===== config.mk =====
export PLATFORM = asap7
export DESIGN_NAME = mips_fetch_stage
export DESIGN_NICKNAME = d
export VERILOG_FILES = /design/src/rtl/mips_pkg.sv /design/src/rtl/fetch_halt_detect.sv /design/src/rtl/mips_fetch_stage.sv
export SDC_FILE = /design/constraint.sdc
export NUM_CORES = 1
export LEC_CHECK = 0
export ABC_AREA = 1
export BUFFER_PORTS_ARGS = -buffer_cell BUFx4_ASAP7_75t_R
export CAP_MARGIN = 20
export CORE_ASPECT_RATIO = 2
export CORE_MARGIN = 3
export CORE_UTILIZATION = 37
export CORNER = WC
export CTS_BUF_LIST = BUFx2_ASAP7_75t_R BUFx4_ASAP7_75t_R BUFx8_ASAP7_75t_R
export CTS_CLUSTER_SIZE = 24
export DETAILED_ROUTE_END_ITERATION = 8
export SYNTH_ARGS = -nofsm -noshare
export SYNTH_HDL_FRONTEND = slang
export SYNTH_SLANG_ARGS = --single-unit

===== constraint.sdc =====
# times in ps, capacitances in fF
create_clock -name clk -period 910 [get_ports clk]
set_clock_uncertainty 20 [all_clocks]
set_input_delay 91 -clock clk [delete_from_list [all_inputs] [get_ports clk]]
set_output_delay 91 -clock clk [all_outputs]
set_load 5 [all_outputs]

===== src/rtl/mips_pkg.sv =====
// Shared constants and types for the MIPS fetch stage.
package mips_pkg;

    localparam int unsigned WORD_WIDTH       = 32;
    localparam int unsigned MEM_ADDR_WIDTH   = 32;
    localparam logic [31:0] NOP_INST         = 32'h0000_0000;
    localparam logic [31:0] PC_STEP          = 32'd4;
    localparam logic [31:0] DEFAULT_RESET_PC = 32'h0000_0000;

    typedef enum logic {
        RUN  = 1'b0,
        HALT = 1'b1
    } halt_state_e;

endpackage


===== src/rtl/fetch_halt_detect.sv =====
// End-of-program detector: counts consecutive zero fetches and latches halt
// once HALT_COUNT of them have been seen; only reset leaves HALT.
module fetch_halt_detect
    import mips_pkg::*;
#(
    parameter int unsigned WORD_WIDTH = mips_pkg::WORD_WIDTH,
    parameter int unsigned HALT_COUNT = 10
) (
    input  logic                  clk,
    input  logic                  rst,
    input  logic [WORD_WIDTH-1:0] inst,
    input  logic                  stall,
    input  logic                  redirect,
    output logic                  halted
);

    localparam int unsigned   CW   = $clog2(HALT_COUNT + 1);
    localparam logic [CW-1:0] CMAX = CW'(HALT_COUNT);

    halt_state_e   state_q, state_d;
    logic [CW-1:0] cnt_q, cnt_d;

    // Stalled cycles re-present the same word, so only advancing cycles count.
    always_comb begin
        state_d = state_q;
        cnt_d   = cnt_q;
        if (state_q == RUN) begin
            if (redirect) begin
                cnt_d = '0;
            end else if (!stall) begin
                if (inst == WORD_WIDTH'(NOP_INST)) begin
                    cnt_d = (cnt_q == CMAX) ? CMAX : cnt_q + 1'b1;
                end else begin
                    cnt_d = '0;
                end
            end
            if (cnt_d == CMAX) begin
                state_d = HALT;
            end
        end
    end

    always_ff @(posedge clk) begin
        if (rst) begin
            state_q <= RUN;
            cnt_q   <= '0;
        end else begin
            state_q <= state_d;
            cnt_q   <= cnt_d;
        end
    end

    assign halted = (state_q == HALT);

endmodule


===== src/rtl/mips_fetch_stage.sv =====
// Instruction-fetch stage: PC register, next-PC select, IF/ID register.
// Optional perf counters built only when MIPS_FETCH_PERF_EN is defined.
module mips_fetch_stage
    import mips_pkg::*;
#(
    parameter int unsigned            WORD_WIDTH = mips_pkg::WORD_WIDTH,
    parameter logic [WORD_WIDTH-1:0]  RESET_PC   = WORD_WIDTH'(DEFAULT_RESET_PC),
    parameter int unsigned            HALT_COUNT = 10
) (
    input  logic                  clk,
    input  logic                  rst,
    input  logic [WORD_WIDTH-1:0] inst,
    input  logic                  stall,
    input  logic                  redirect,
    input  logic [WORD_WIDTH-1:0] redirect_pc,
    output logic [WORD_WIDTH-1:0] inst_addr,
    output logic [WORD_WIDTH-1:0] pc_IF,
    output logic [WORD_WIDTH-1:0] pc_ID,
    output logic [WORD_WIDTH-1:0] inst_ID,
    output logic                  halted,
    output logic [31:0]           stall_cnt,
    output logic [31:0]           flush_cnt
);

    logic [WORD_WIDTH-1:0] pc_q;
    logic [WORD_WIDTH-1:0] next_pc;
    logic [WORD_WIDTH-1:0] pc_id_q;
    logic [WORD_WIDTH-1:0] inst_id_q;

    fetch_halt_detect #(
        .WORD_WIDTH (WORD_WIDTH),
        .HALT_COUNT (HALT_COUNT)
    ) u_halt (
        .clk      (clk),
        .rst      (rst),
        .inst     (inst),
        .stall    (stall),
        .redirect (redirect),
        .halted   (halted)
    );

    // Next PC drives instmem directly so its registered read lines up with pc_IF.
    always_comb begin
        if (rst) begin
            next_pc = RESET_PC;
        end else if (halted) begin
            next_pc = pc_q;
        end else if (redirect) begin
            next_pc = {redirect_pc[WORD_WIDTH-1:2], 2'b00};
        end else if (stall) begin
            next_pc = pc_q;
        end else begin
            next_pc = pc_q + WORD_WIDTH'(PC_STEP);
        end
    end

    always_ff @(posedge clk) begin
        if (rst) begin
            pc_q <= RESET_PC;
        end else begin
            pc_q <= next_pc;
        end
    end

    always_ff @(posedge clk) begin
        if (rst || redirect) begin
            inst_id_q <= '0;
            pc_id_q   <= '0;
        end else if (!(stall || halted)) begin
            inst_id_q <= inst;
            pc_id_q   <= pc_q;
        end
    end

    assign inst_addr = next_pc;
    assign pc_IF     = pc_q;
    assign pc_ID     = pc_id_q;
    assign inst_ID   = inst_id_q;

`ifdef MIPS_FETCH_PERF_EN
    logic [31:0] stall_cnt_q;
    logic [31:0] flush_cnt_q;

    always_ff @(posedge clk) begin
        if (rst) begin
            stall_cnt_q <= '0;
            flush_cnt_q <= '0;
        end else begin
            if (stall && !redirect && !halted && (stall_cnt_q != '1)) begin
                stall_cnt_q <= stall_cnt_q + 32'd1;
            end
            if (redirect && (flush_cnt_q != '1)) begin
                flush_cnt_q <= flush_cnt_q + 32'd1;
            end
        end
    end

    assign stall_cnt = stall_cnt_q;
    assign flush_cnt = flush_cnt_q;
`else
    assign stall_cnt = '0;
    assign flush_cnt = '0;
`endif

endmodule

# After elaboration in Yosys (flattened, before gate mapping)
# Index checks and enable logic that the tools add are counted.
[classes] n_eq_ne=2 muxes=11 n_addsub=2 n_reduce_logical=3
[ops] cell="$mux 32" n=4
[ops] cell="$add 32x3->32 const B" n=1
[ops] cell="$logic_not 32->1" n=1
[ops] cell="$mux 4" n=5
[ops] cell="$eq 4x4->1 const B" n=2
[ops] cell="$add 4x1->4 const B" n=1
[ops] cell="$logic_or 1x1->1" n=2
[ops] cell="$mux 1" n=2
[word_totals] out_inout_bits=193 regBits=101

# Depth between registers and ports, before layout
# Gate-level depths: netlist of run 1.
[logic_depth] ltp_word=9 depth_mapped=11 mapped_depth_nobuf=10

# By module
# Synthesis of run 1 repeated with hierarchy kept, for this count alone.
[unflattened] hier_cells=786 area_unflattened_um2=90.644
[modules_own_cells] mod="mips_fetch_stage" n_inst=1 cells_each=714 area_per_inst_um2=82.858
[modules_own_cells] mod="fetch_halt_detect" n_inst=1 cells_each=72 area_per_inst_um2=7.786

# Worst setup path before layout of run 1
# OpenSTA, ideal clock, no wires.
[synth_path] path_type="register -> output" start="register pc_q[4] (netlist: pc_IF[4])" end="output inst_addr[31]" path_stages_with_launch=11 slack_ps=412.1 arrival_ps=386.9 required_ps=799.0 path_cell_list="DFFHQNx1 INVx4 NAND2x1 NOR2x1 INVx2 NOR2x2 NAND2x2 INVx2 NAND3x1 NAND2x1 AOI21x1"
[synth_between] elab_chain_cells=5
[synth_lines] item="start: declaration" line="mips_fetch_stage.sv:25" source="logic [WORD_WIDTH-1:0] pc_q;"
[synth_lines] item="start signal: assignment" line="mips_fetch_stage.sv:61" source="pc_q <= next_pc;"
[synth_lines] item="$add 32x3->32" line="mips_fetch_stage.sv:53" source="next_pc = pc_q + WORD_WIDTH'(PC_STEP);"
[synth_lines] item="$mux 32" line="mips_fetch_stage.sv:50" source="end else if (stall) begin"
[synth_lines] item="$mux 32" line="mips_fetch_stage.sv:48" source="end else if (redirect) begin"
[synth_lines] item="$mux 32" line="mips_fetch_stage.sv:46" source="end else if (halted) begin"
[synth_lines] item="$mux 32" line="mips_fetch_stage.sv:44" source="if (rst) begin"
[synth_lines] item="end: declaration" line="mips_fetch_stage.sv:16" source="output logic [WORD_WIDTH-1:0] inst_addr,"
# Every way passes these cells.

# Worst setup path in the final report of run 1
[layout_path] start="register u_halt.state_q (netlist: u_halt.halted)" end="output inst_addr[19]"
[layout_between] elab_chain_cells=2
[layout_lines] item="start: declaration" line="fetch_halt_detect.sv:20" source="halt_state_e state_q, state_d;"
[layout_lines] item="start signal: assignment" line="fetch_halt_detect.sv:48" source="state_q <= state_d;"
[layout_lines] item="$mux 32" line="mips_fetch_stage.sv:46"
[layout_lines] item="$mux 32" line="mips_fetch_stage.sv:44"
# Every way passes these cells.

==> results of run 1 <==
-- routing by layer --
| layer | vias to the layer above | share of wire | global-route usage |
|---|---|---|---|
| M1 | 2678 | - | - |
| M2 | 3601 | 0.33 | 0.123 |
| M3 | 351 | 0.42 | 0.123 |
| M4 | 84 | 0.21 | 0.0727 |
| M5 | 0 | 0.042 | 0.0260 |
| M6 | 0 | 0 | 0 |
| M7 | - | 0 | 0 |
-- worst max-delay path, cell delays in order, from the launching register on --
cell,delay [ps]
DFFHQNx1,150
AND2x2,113
BUFx2,104
AOI22x1,42
AOI21x1,25
BUFx4,57
-- metrics by stage --
step                area [um2]  power [W]
global placement           110   0.000183
floorplan                 93.0   0.000165
CTS                        113   0.000251
global route               113   0.000258
detailed placement         110   0.000183
finish                     113   0.000249
-- cells in the mapped netlist (9+ instances only) --
cell and instances:
AO21x1 10, INVx2 9, AND3x1 14, AND2x2 12
DFFHQNx1 101, NOR2x1 54, OAI21x1 15, NAND2x1 51
AOI21x1 65, BUFx2 100, OA21x2 141, NAND3x1 24
AOI22x1 24, INVx1 105, NOR2x2 9
-- registers in the layout, summed over array words and instances, names as in the netlist --
name,flops
u_halt.halted,1
pc_ID,32
pc_IF,32
u_halt.cnt_q,4
inst_ID,32
-- power breakdown --
part	internal, W	switching, W	total [W]
clock network	0.0000322	0.0000376	0.0000698
logic	0.0000256	0.0000405	0.0000674
registers	0.000108	0.00000331	0.000112
-- kinds of logic (layout without fill, tap and decap cells) --
group           after synthesis  in the layout  share of synthesized area
simple gates                181            181                      0.212
buf+inv                     219            334                      0.145
compound gates              258            258                      0.316
flops                       101            101                      0.326
other cells                   1             64                   0.000484
-- worst max-delay path by stage --
stage | from | endpoint | slack (ps) | cells past startpoint
finish | u_halt.halted$_SDFF_PP0_ | inst_addr[19] | 210 | 5
CTS | u_halt.halted$_SDFF_PP0_ | inst_addr[19] | 204 | 5
global placement | u_halt.halted$_SDFF_PP0_ | inst_addr[19] | 297 | 5
detailed placement | u_halt.halted$_SDFF_PP0_ | inst_addr[19] | 300 | 5
global route | u_halt.halted$_SDFF_PP0_ | inst_addr[19] | 182 | 5
floorplan | pc_IF[4]$_SDFF_PP0_ | inst_addr[31] | 412 | 10
-- layout make-up --
| type | instances | area share |
|---|---|---|
| clock buffer | 11 | 0.0162 |
| clock inverter | 5 | 0.00375 |
| inverter | 116 | 0.0474 |
| multi-input combinational | 439 | 0.423 |
| sequential | 101 | 0.262 |
| tap | 160 | 0.0414 |
| tie | 64 | 0.0249 |
| timing repair buffer | 202 | 0.182 |
==> reports/qor.log, run 1 <==
[sta] least setup slack across all paths after layout 210 ps
[route] routed len/inst 2.57 um
[job] number of max-cap violations 0
[clock_tree] clock sink count 101
[route] post-route DRC violation count 0
[final_layout] ant diodes 0
[placed_design] placed instance count 1082
[sta] TNS Setup 0 ps
[floorplanning] effective utilization at floorplan 0.379
[final_layout] final standard cell utilization of the core 0.473
[final_layout] register area 29.5 um2
[outcome] run status completed
[sta] transition at the pin with the smallest max-transition slack 239 ps
[clock_tree] post-cts resize count 0
[global_routing] global route total overflow 0
[critical_path] worst setup slack for register-to-register paths 357 ps
[floorplanning] number of placement rows 80
[placed_design] Routability Congestion 0.569
[route] wire length on M4 590 um
[critical_path] arrival time of data at the critical path endpoint 589 ps
[hold_path] Hold Crit Depth 2
[logic_synthesis] number of distinct library cell variants in the gate-level netlist after synthesis 31
[route] antenna-violating nets left 0
[hold_path] min-delay src inst[26]
[sta] number of pins with negative max-slew slack in the final report 0
[clock_tree] maximum buffer depth of the clock tree 2
[logic_synthesis] area of the mapped netlist 90.3 um2
[critical_path] data required time at the worst endpoint 799 ps
[logic_synthesis] FF+latch count, synth 101
[final_layout] Multi-input gate area 47.7 um2
[placed_design] pre-CTS setup slack 300 ps
[critical_path] worst reg2reg path startpoint u_halt.halted$_SDFF_PP0_
[route] via total after detailed routing 6714
[sta] ratio of final minimum period to clock period 0.770
[sta] final-report setup violation count 0
[logic_synthesis] portion of synthesized cell area occupied by the leading cell type 0.326
[logic_synthesis] top area cells in the synthesized netlist DFFHQNx1 33%, OA21x2 16%, AOI21x1 8.4%, BUFx2 8.1%, NOR2x1 5.2%
[global_routing] vias in the first global route 6573
[logic_synthesis] Post-Synthesis Cells 760
[placed_design] final HPWL from detailed placement 2.34 mm
[floorplanning] Die Height 28.1 um
[critical_path] type of element capturing the critical path output pin
[placed_design] port bufs 194
[clock_tree] clock tree from TritonCTS built
[clock_tree] clock tree root buffer cell BUFx8
[hold_path] Worst Hold Endpoint inst_ID[26]$_SDFFE_PP0N_
[sta] Min Hold Slack 35.8 ps
[final_layout] fraction of final layout cells with drive strength greater than 1 0.429
[final_layout] count of filler cells inserted in the layout 1316
[critical_path] logic depth of the worst register-to-register path 6
[final_layout] most common library cell in the layout ignoring fill and taps BUFx4
[clock_tree] buffers inserted during post-CTS setup optimization 0
[final_layout] Synth-to-Final Area Change 24.7%
[logic_synthesis] Yosys warnings 1
[route] final wirelength 2.82 mm
[pwr] worst-case vdd ir drop 1.58 mV
[pwr] Pwr per Cell Area 2210 nW/um2
[critical_path] highest fanout seen on the critical path 19
[route] number of detailed-route iterations in the first pass 4
[global_routing] All-Layer GR Usage 0.0692
[final_layout] count of nets after finishing 1001
[clock_tree] CTS HTree Levels 3
[hold_path] type of the most critical hold path primary input to flop
[logic_synthesis] most common flop cell mapped by yosys DFFHQNx1
[floorplanning] Die Width 17.0 um
[sta] unrepaired setup endpoints after global routing no
[clock_tree] clock latency reported for the late side of the worst-skew pair 82 ps
[sta] achievable frequency 1430 MHz
[sta] Period minus WS final 700 ps
[clock_tree] total CTS buffers 9
[logic_synthesis] share of synthesized area occupied by flip-flops and latches 0.326
[logic_synthesis] Yosys top cell by area DFFHQNx1
[critical_path] capture point of the worst reg-to-reg path pc_ID[20]$_SDFFE_PP0N_
[critical_path] critical path start-end classification flop to output pin
[route] routed wire length on M3 1.18 mm
[clock_tree] hold-fix buffers at CTS 0
[clock_tree] Clock transition at path regs 29 ps
[logic_synthesis] share of flip-flops with an asynchronous set or reset after synthesis 0
[global_routing] global-route wire length before repair 4.05 mm
[floorplanning] core area 238 um2
[sta] Final Hold Vio Count 0
[route] First DRT Iteration DRCs 74
[floorplanning] top-level I/O count 261
[floorplanning] die area 479 um2
[final_layout] commonest cells after routing, fill and taps aside 194 x BUFx4, 141 x OA21x2, 104 x INVx1, 101 x DFFHQNx1, 65 x AOI21x1
[sta] normalized max-slew margin 0.253
[pwr] Static Leak 1560 nW
[route] Avg Vias per Cell 6.11
[logic_synthesis] syn_area_per_cell 0.119 um2
[global_routing] maximum number of pins on one net before global-route repair 66
[critical_path] type of origin of the critical path flop
[route] total routed wire length on the M2 layer 933 um
[final_layout] post-route insts no fill 1098
Note: power is estimated with default switching activity, not from simulation.
==> run 2, diff against run 1 <==
--- a/config.mk
+++ b/config.mk
@@ -15,6 +15,7 @@
 export CTS_BUF_LIST = BUFx2_ASAP7_75t_R BUFx4_ASAP7_75t_R BUFx8_ASAP7_75t_R
 export CTS_CLUSTER_SIZE = 24
 export DETAILED_ROUTE_END_ITERATION = 8
+export PLACE_DENSITY = 0.66
 export SYNTH_ARGS = -nofsm -noshare
 export SYNTH_HDL_FRONTEND = slang
 export SYNTH_SLANG_ARGS = --single-unit
==> constraint.sdc (replaced) <==
# times in ps, capacitances in fF
create_clock -name clk -period 590 [get_ports clk]
set_clock_uncertainty 20 [all_clocks]
set_input_delay 59 -clock clk [delete_from_list [all_inputs] [get_ports clk]]
set_output_delay 59 -clock clk [all_outputs]
set_load 5 [all_outputs]
==> run 2 against run 1 <==
  * Total power up 54%
  * Worst hold slack worse by 29 ps
  * Utilization rose by 2.4 points
  * Critical path type unchanged
  * Critical endpoint is now inst_addr[5]
==> reports/qor.log, run 2 (same netlist as run 1, synthesis figures left out) <==
[pwr] cell-internal power 0.000256 W [+54%]
[pwr] Static Leak 1670 nW [+7.0%]
[floorplanning] die area 479 um2 [unchanged]
[sta] normalized max-slew margin 0.167 [-0.0868]
[final_layout] most common library cell in the layout ignoring fill and taps BUFx4
[pwr] Sw Ratio 0.330 [+0.00358]
[final_layout] ant diodes 0 [unchanged]
[placed_design] final HPWL from detailed placement 2.29 mm [-2.2%]
[global_routing] vias in the first global route 6757 [+2.8%]
[hold_path] Hold Crit Depth 2 [unchanged]
[route] antenna-violating nets left 0 [unchanged]
[floorplanning] Die Width 17.0 um [unchanged]
[global_routing] global route total overflow 0 [unchanged]
[job] number of max-cap violations 0 [unchanged]
[pwr] share of total power in sequential cells 0.446 [-0.003]
[clock_tree] Clock transition at path regs 29 ps [about the same]
[sta] ratio of final minimum period to clock period 0.975
[route] number of detailed-route iterations in the first pass 4 [unchanged]
[route] via total after detailed routing 7003 [+4.3%]
[sta] Final Hold Vio Count 0 [unchanged]
[clock_tree] clock tree from TritonCTS built
[final_layout] commonest cells after routing, fill and taps aside 179 x BUFx4, 141 x OA21x2, 103 x INVx1, 101 x DFFHQNx1, 65 x AOI21x1
[critical_path] type of origin of the critical path flop
[critical_path] highest fanout seen on the critical path 27 [+8]
[global_routing] maximum number of pins on one net before global-route repair 65 [-1.5%]
[critical_path] launching element of the worst setup path u_halt.halted$_SDFF_PP0_
[floorplanning] Die Height 28.1 um [unchanged]
[floorplanning] top-level I/O count 261 [unchanged]
[placed_design] Placement Cell Area 111 um2 [+0.54%]
[sta] Min Hold Slack 6.56 ps [-29.3 ps]
[final_layout] count of nets after finishing 1060 [+5.9%]
[critical_path] data required time at the worst endpoint 511 ps [-288 ps]
[clock_tree] maximum buffer depth of the clock tree 2 [unchanged]
[final_layout] Layout Cell Area excl Fill 118 um2 [+5.0%]
[placed_design] port bufs 194 [unchanged]
[floorplanning] effective utilization at floorplan 0.379 [unchanged]
[critical_path] critical-path cell list INVx2 -> BUFx5 -> NAND2x1 -> AO221x1 -> AOI21x1 -> BUFx4
[route] post-route DRC violation count 0 [unchanged]
[critical_path] worst setup slack for register-to-register paths 84 ps [-273 ps]
[sta] achievable frequency 1740 MHz
[pwr] clock share of power 0.269 [-0.011]
[outcome] run status completed
[critical_path] cell with the largest stage delay on the worst path DFFHQNx1
[critical_path] worst path bufs/invs 3 [+1]
[pwr] worst-case vdd ir drop 2.22 mV [+40%]
[route] routed len/inst 2.45 um [-4.7%]
[route] First DRT Iteration DRCs 74 [unchanged]
[clock_tree] clock latency reported for the late side of the worst-skew pair 82 ps [about the same]
[critical_path] arrival time of data at the critical path endpoint 496 ps [-93 ps]
[sta] unrepaired setup endpoints after global routing yes
[sta] transition at the pin with the smallest max-transition slack 267 ps [+27.8 ps]
[route] final wirelength 2.83 mm [+0.43%]
[critical_path] critical path start-end classification flop to output pin
[final_layout] Synth-to-Final Area Change 30.9%
[global_routing] All-Layer GR Usage 0.0692 [about the same]
[critical_path] capture point of the worst reg-to-reg path pc_ID[1]$_SDFFE_PP0N_
[final_layout] fraction of final layout cells with drive strength greater than 1 0.470 [+0.0418]
[placed_design] Routability Congestion 0.553 [-2.9%]
[critical_path] logic depth of the worst register-to-register path 6 [unchanged]
[floorplanning] core area 238 um2 [unchanged]
[pwr] Pwr per Cell Area 3250 nW/um2 [+47%]
[route] Avg Vias per Cell 6.05 [-1.0%]
[final_layout] count of filler cells inserted in the layout 1306 [-0.76%]
[critical_path] type of element capturing the critical path output pin
[sta] number of pins with negative max-slew slack in the final report 0 [unchanged]
[pwr] net switching power 0.000127 W [+56%]
[clock_tree] clock tree root buffer cell BUFx8
[clock_tree] clock sink count 101 [unchanged]
[critical_path] delay of the slowest cell on the worst path 113 ps [-37 ps]
[clock_tree] total CTS buffers 9 [unchanged]
[hold_path] Worst Hold Endpoint inst_ID[20]$_SDFFE_PP0N_
[floorplanning] number of placement rows 80 [unchanged]
[sta] Period minus WS final 575 ps
[pwr] Logic pwr share 0.286 [+0.016]
[critical_path] worst reg2reg path startpoint u_halt.halted$_SDFF_PP0_
[sta] final-report setup violation count 0 [unchanged]
[hold_path] type of the most critical hold path primary input to flop
[global_routing] global-route wire length before repair 4.07 mm [+0.44%]
[critical_path] family of cells with the greatest summed delay on the critical path buffers and inverters
[hold_path] min-delay src inst[20]
[clock_tree] CTS HTree Levels 3 [unchanged]
==> run 2: worst max-delay path by stage <==
stage	endpoint	slack, ps	cells after the start
4_1_cts	inst_addr[26]	0.4	11
5_1_grt	inst_addr[31]	-9	11
3_5_place_dp	inst_addr[5]	53	6
2_1_floorplan	inst_addr[31]	124	10
6_report	inst_addr[5]	15	6
3_3_place_gp	inst_addr[5]	52	6
==> run 2: metrics by stage <==
step	utilization	power (W)	setup WS, ps	TNS [ps]	instances
6_report	0.497	0.000385	14.6	0	1157
3_3_place_gp	0.466	0.000282	52.5	0	1087
5_1_grt	0.497	0.000397	-9.49	-42.6	1157
4_1_cts	0.485	0.000385	0.381	0	1132
3_5_place_dp	0.466	0.000282	52.9	0	1087
2_1_floorplan	-	0.000254	124	0	823
==> run 2: what timing repair did <==
action / in CTS / in global routing
endpoints found under the hold margin: 9 / 12
gates resized for setup: 8 / 27
setup endpoints to repair: 27 / 23
gates cloned: 0 / 0
pin swaps: 7 / 12
setup buffers: 20 / 13
hold buffers: 9 / 12
==> run 2: power groups by stage <==
stage	clock (W)	combinational, W	sequential (W)
floorplan	0	0.0000766	0.000177
finish	0.000103	0.000110	0.000171
global placement	0	0.000105	0.000178
detailed placement	0	0.000105	0.000178
global route	0.000110	0.000115	0.000172
CTS	0.000105	0.000108	0.000172
==> run 2: area by class of cell <==
class                      count  area [um2]  area share
inverter                     116        5.35      0.0453
timing repair buffer         261        25.6       0.217
tap                          160        4.67      0.0395
clock buffer                  10        1.65      0.0139
sequential                   101        29.5       0.249
tie                           64        2.80      0.0237
multi-input combinational    439        48.2       0.408
clock inverter                 6       0.467     0.00395
==> run 2: metal layers <==
layer / up-vias / track usage / wire length, um
M6: 0 / 0 / 0
M1: 2795 / - / -
M3: 375 / 0.120 / 1170
M7: - / 0 / 0
M5: 0 / 0.0307 / 144
M2: 3746 / 0.128 / 962
M4: 87 / 0.0667 / 555
==> run 3, diff against run 2 <==
--- a/config.mk
+++ b/config.mk
@@ -6,7 +6,7 @@
 export NUM_CORES = 1
 export LEC_CHECK = 0
 export ABC_AREA = 1
-export BUFFER_PORTS_ARGS = -buffer_cell BUFx4_ASAP7_75t_R
+export BUFFER_PORTS_ARGS = -buffer_cell BUFx2_ASAP7_75t_R
 export CAP_MARGIN = 20
 export CORE_ASPECT_RATIO = 2
 export CORE_MARGIN = 3
==> run 3 against run 2 <==
  * Count of clock-buffer cells in the layout is the same
  * Combinational power shrank 6%
  * Global-route usage is essentially flat
  * Largest cell class unchanged
  * Design area shrank 3.5%
  * Routed wire length grew 0.18%
  * Sequential power is essentially flat
  * Total power shrank 1.9%
  * Die area is the same
  * First-iteration DRC count grew 47%
  * Critical endpoint is now inst_addr[27]
  * Critical path type unchanged
==> reports/qor.log, run 3 (same netlist as run 1, synthesis figures left out) <==
[critical_path] cell with the largest stage delay on the worst path DFFHQNx1
[sta] achievable frequency 1720 MHz [-1.1%]
[final_layout] most common library cell in the layout ignoring fill and taps BUFx2
[floorplanning] Die Height 28.1 um [unchanged]
[route] post-route DRC violation count 0 [unchanged]
[sta] transition at the pin with the smallest max-transition slack 197 ps [-69.8 ps]
[route] via total after detailed routing 7118 [+1.6%]
[final_layout] count of nets after finishing 1090 [+2.8%]
[route] antenna-violating nets left 0 [unchanged]
[route] Avg Vias per Cell 6.00 [-0.93%]
[floorplanning] effective utilization at floorplan 0.379 [unchanged]
[critical_path] critical path start-end classification flop to output pin
[floorplanning] top-level I/O count 261 [unchanged]
[pwr] overall power after layout 0.000377 W [-1.9%]
[route] First DRT Iteration DRCs 109 [+47%]
[placed_design] Routability Congestion 0.561 [+1.5%]
[clock_tree] maximum buffer depth of the clock tree 2 [unchanged]
[placed_design] port bufs 194 [unchanged]
[sta] final-report setup violation count 0 [unchanged]
[floorplanning] die area 479 um2 [unchanged]
[global_routing] global route total overflow 0 [unchanged]
[clock_tree] Clock transition at path regs 29 ps [about the same]
[global_routing] All-Layer GR Usage 0.0694 [+0.000211]
[global_routing] global-route wire length before repair 4.12 mm [+1.3%]
[clock_tree] CTS HTree Levels 3 [unchanged]
[global_routing] M4 track demand over resource 0.0671 [+0.000413]
[sta] Period minus WS final 581 ps [+6.13 ps]
[clock_tree] total CTS buffers 9 [unchanged]
[final_layout] count of filler cells inserted in the layout 1289 [-1.3%]
[final_layout] commonest cells after routing, fill and taps aside 274 x BUFx2, 141 x OA21x2, 103 x INVx1, 101 x DFFHQNx1, 65 x AOI21x1
[floorplanning] number of placement rows 80 [unchanged]
[floorplanning] Die Width 17.0 um [unchanged]
[critical_path] type of element capturing the critical path output pin
[final_layout] Synth-to-Final Area Change 26.3%
[placed_design] final HPWL from detailed placement 2.31 mm [+0.76%]
[sta] unrepaired setup endpoints after global routing yes
[floorplanning] core area 238 um2 [unchanged]
[clock_tree] clock tree root buffer cell BUFx8
[sta] ratio of final minimum period to clock period 0.986 [+0.0104]
[global_routing] M3 demand-to-capacity share in global routing 0.125 [+0.00482]
[critical_path] delay of the slowest cell on the worst path 94 ps [-19 ps]
[global_routing] maximum number of pins on one net before global-route repair 65 [unchanged]
[route] final wirelength 2.84 mm [+0.18%]
[clock_tree] clock tree from TritonCTS built
[route] routed len/inst 2.39 um [-2.4%]
[outcome] run status completed
[sta] TNS Setup 0 ps [unchanged]
[sta] Min Hold Slack 20.2 ps [+13.6 ps]
[critical_path] highest fanout seen on the critical path 5 [-81%]
[hold_path] type of the most critical hold path primary input to flop
[pwr] Pwr per Cell Area 3310 nW/um2 [+1.7%]
[critical_path] arrival time of data at the critical path endpoint 502 ps [+6 ps]
[placed_design] placed instance count 1090 [+0.28%]
[sta] Final Hold Vio Count 0 [unchanged]
[pwr] Static Leak 1430 nW [-14%]
[pwr] worst-case vdd ir drop 2.37 mV [+6.8%]
[final_layout] fraction of final layout cells with drive strength greater than 1 0.483 [+0.0125]
[global_routing] M2 layer usage reported by global route 0.127 [-0.000585]
[critical_path] critical-path cell list INVx2 -> NAND3x1 -> NOR2x2 -> NAND2x1 -> NOR2x1 -> NAND2x1 -> NAND3x1 -> AOI21x1 -> BUFx2
[global_routing] busiest metal layer after global routing M2
[critical_path] data required time at the worst endpoint 511 ps [about the same]
[critical_path] type of origin of the critical path flop
[clock_tree] clock sink count 101 [unchanged]
[route] number of detailed-route iterations in the first pass 4 [unchanged]
[final_layout] final standard cell utilization of the core 0.479 [-0.0176]
[final_layout] post-route insts no fill 1187 [+2.6%]
[final_layout] ant diodes 0 [unchanged]
[global_routing] vias in the first global route 6998 [+3.6%]
[clock_tree] clock latency reported for the late side of the worst-skew pair 82 ps [about the same]
[job] number of max-cap violations 0 [unchanged]
[sta] number of pins with negative max-slew slack in the final report 0 [unchanged]
[sta] normalized max-slew margin 0.385 [+0.218]
run 3: repair_timing:
action	CTS	global route
endpoints found under the hold margin	59	0
pin swaps	4	10
setup endpoints to repair	13	22
resized for setup	2	14
hold buffers	59	0
setup buffers	17	5
run 3: worst paths after layout:
check / to / depth (start not counted) / startpoint / slack (ps)
setup reg to reg: pc_IF[26]$_SDFF_PP0_ / 11 / pc_IF[3]$_SDFF_PP0_ / 152
hold / removal: u_halt.cnt_q[1]$_SDFFE_PP0N_ / 3 / stall / 20
hold reg to reg: pc_IF[1]$_SDFF_PP0_ / 2 / pc_IF[1]$_SDFF_PP0_ / 77
setup / recovery: inst_addr[27] / 9 / pc_IF[9]$_SDFF_PP0_ / 9
run 3: metal layers:
metal,share of wire,routed length [um]
M2,0.35,981
M3,0.42,1180
M5,0.046,131
M6,0,0
M4,0.19,542
M7,0,0
run 3: final cells by class:
type                            count  area, um2  area share
Multi-Input combinational cell    439       48.0       0.421
Tie cell                           64       2.80      0.0245
Inverter                          116       5.37      0.0470
Clock inverter                      6      0.467     0.00409
Clock buffer                       10       1.65      0.0144
Sequential cell                   101       29.5       0.258
Tap cell                          160       4.67      0.0409
Timing Repair Buffer              291       21.7       0.190
run 3: per-stage QoR:
stage	instance area (um2)	setup WS, ps
floorplan	93.0	124
global placement	105	79.3
detailed placement	105	76.8
CTS	113	0.187
global route	114	-10.2
finish	114	8.50
run 3: power by group:
group	switching [W]	internal [W]	leakage, nW
Sequential	0.00000421	0.000167	270
Clock	0.0000573	0.0000454	37.7
Combinational	0.0000659	0.0000361	1120
run 3: worst max-delay path: cells and delay by family, from the launching register on:
family	cells	cell delay, ps
AO/OA/AOI/OAI	1	24
AND/OR/NAND/NOR	6	212
flip-flops	1	94
buffers and inverters	2	86
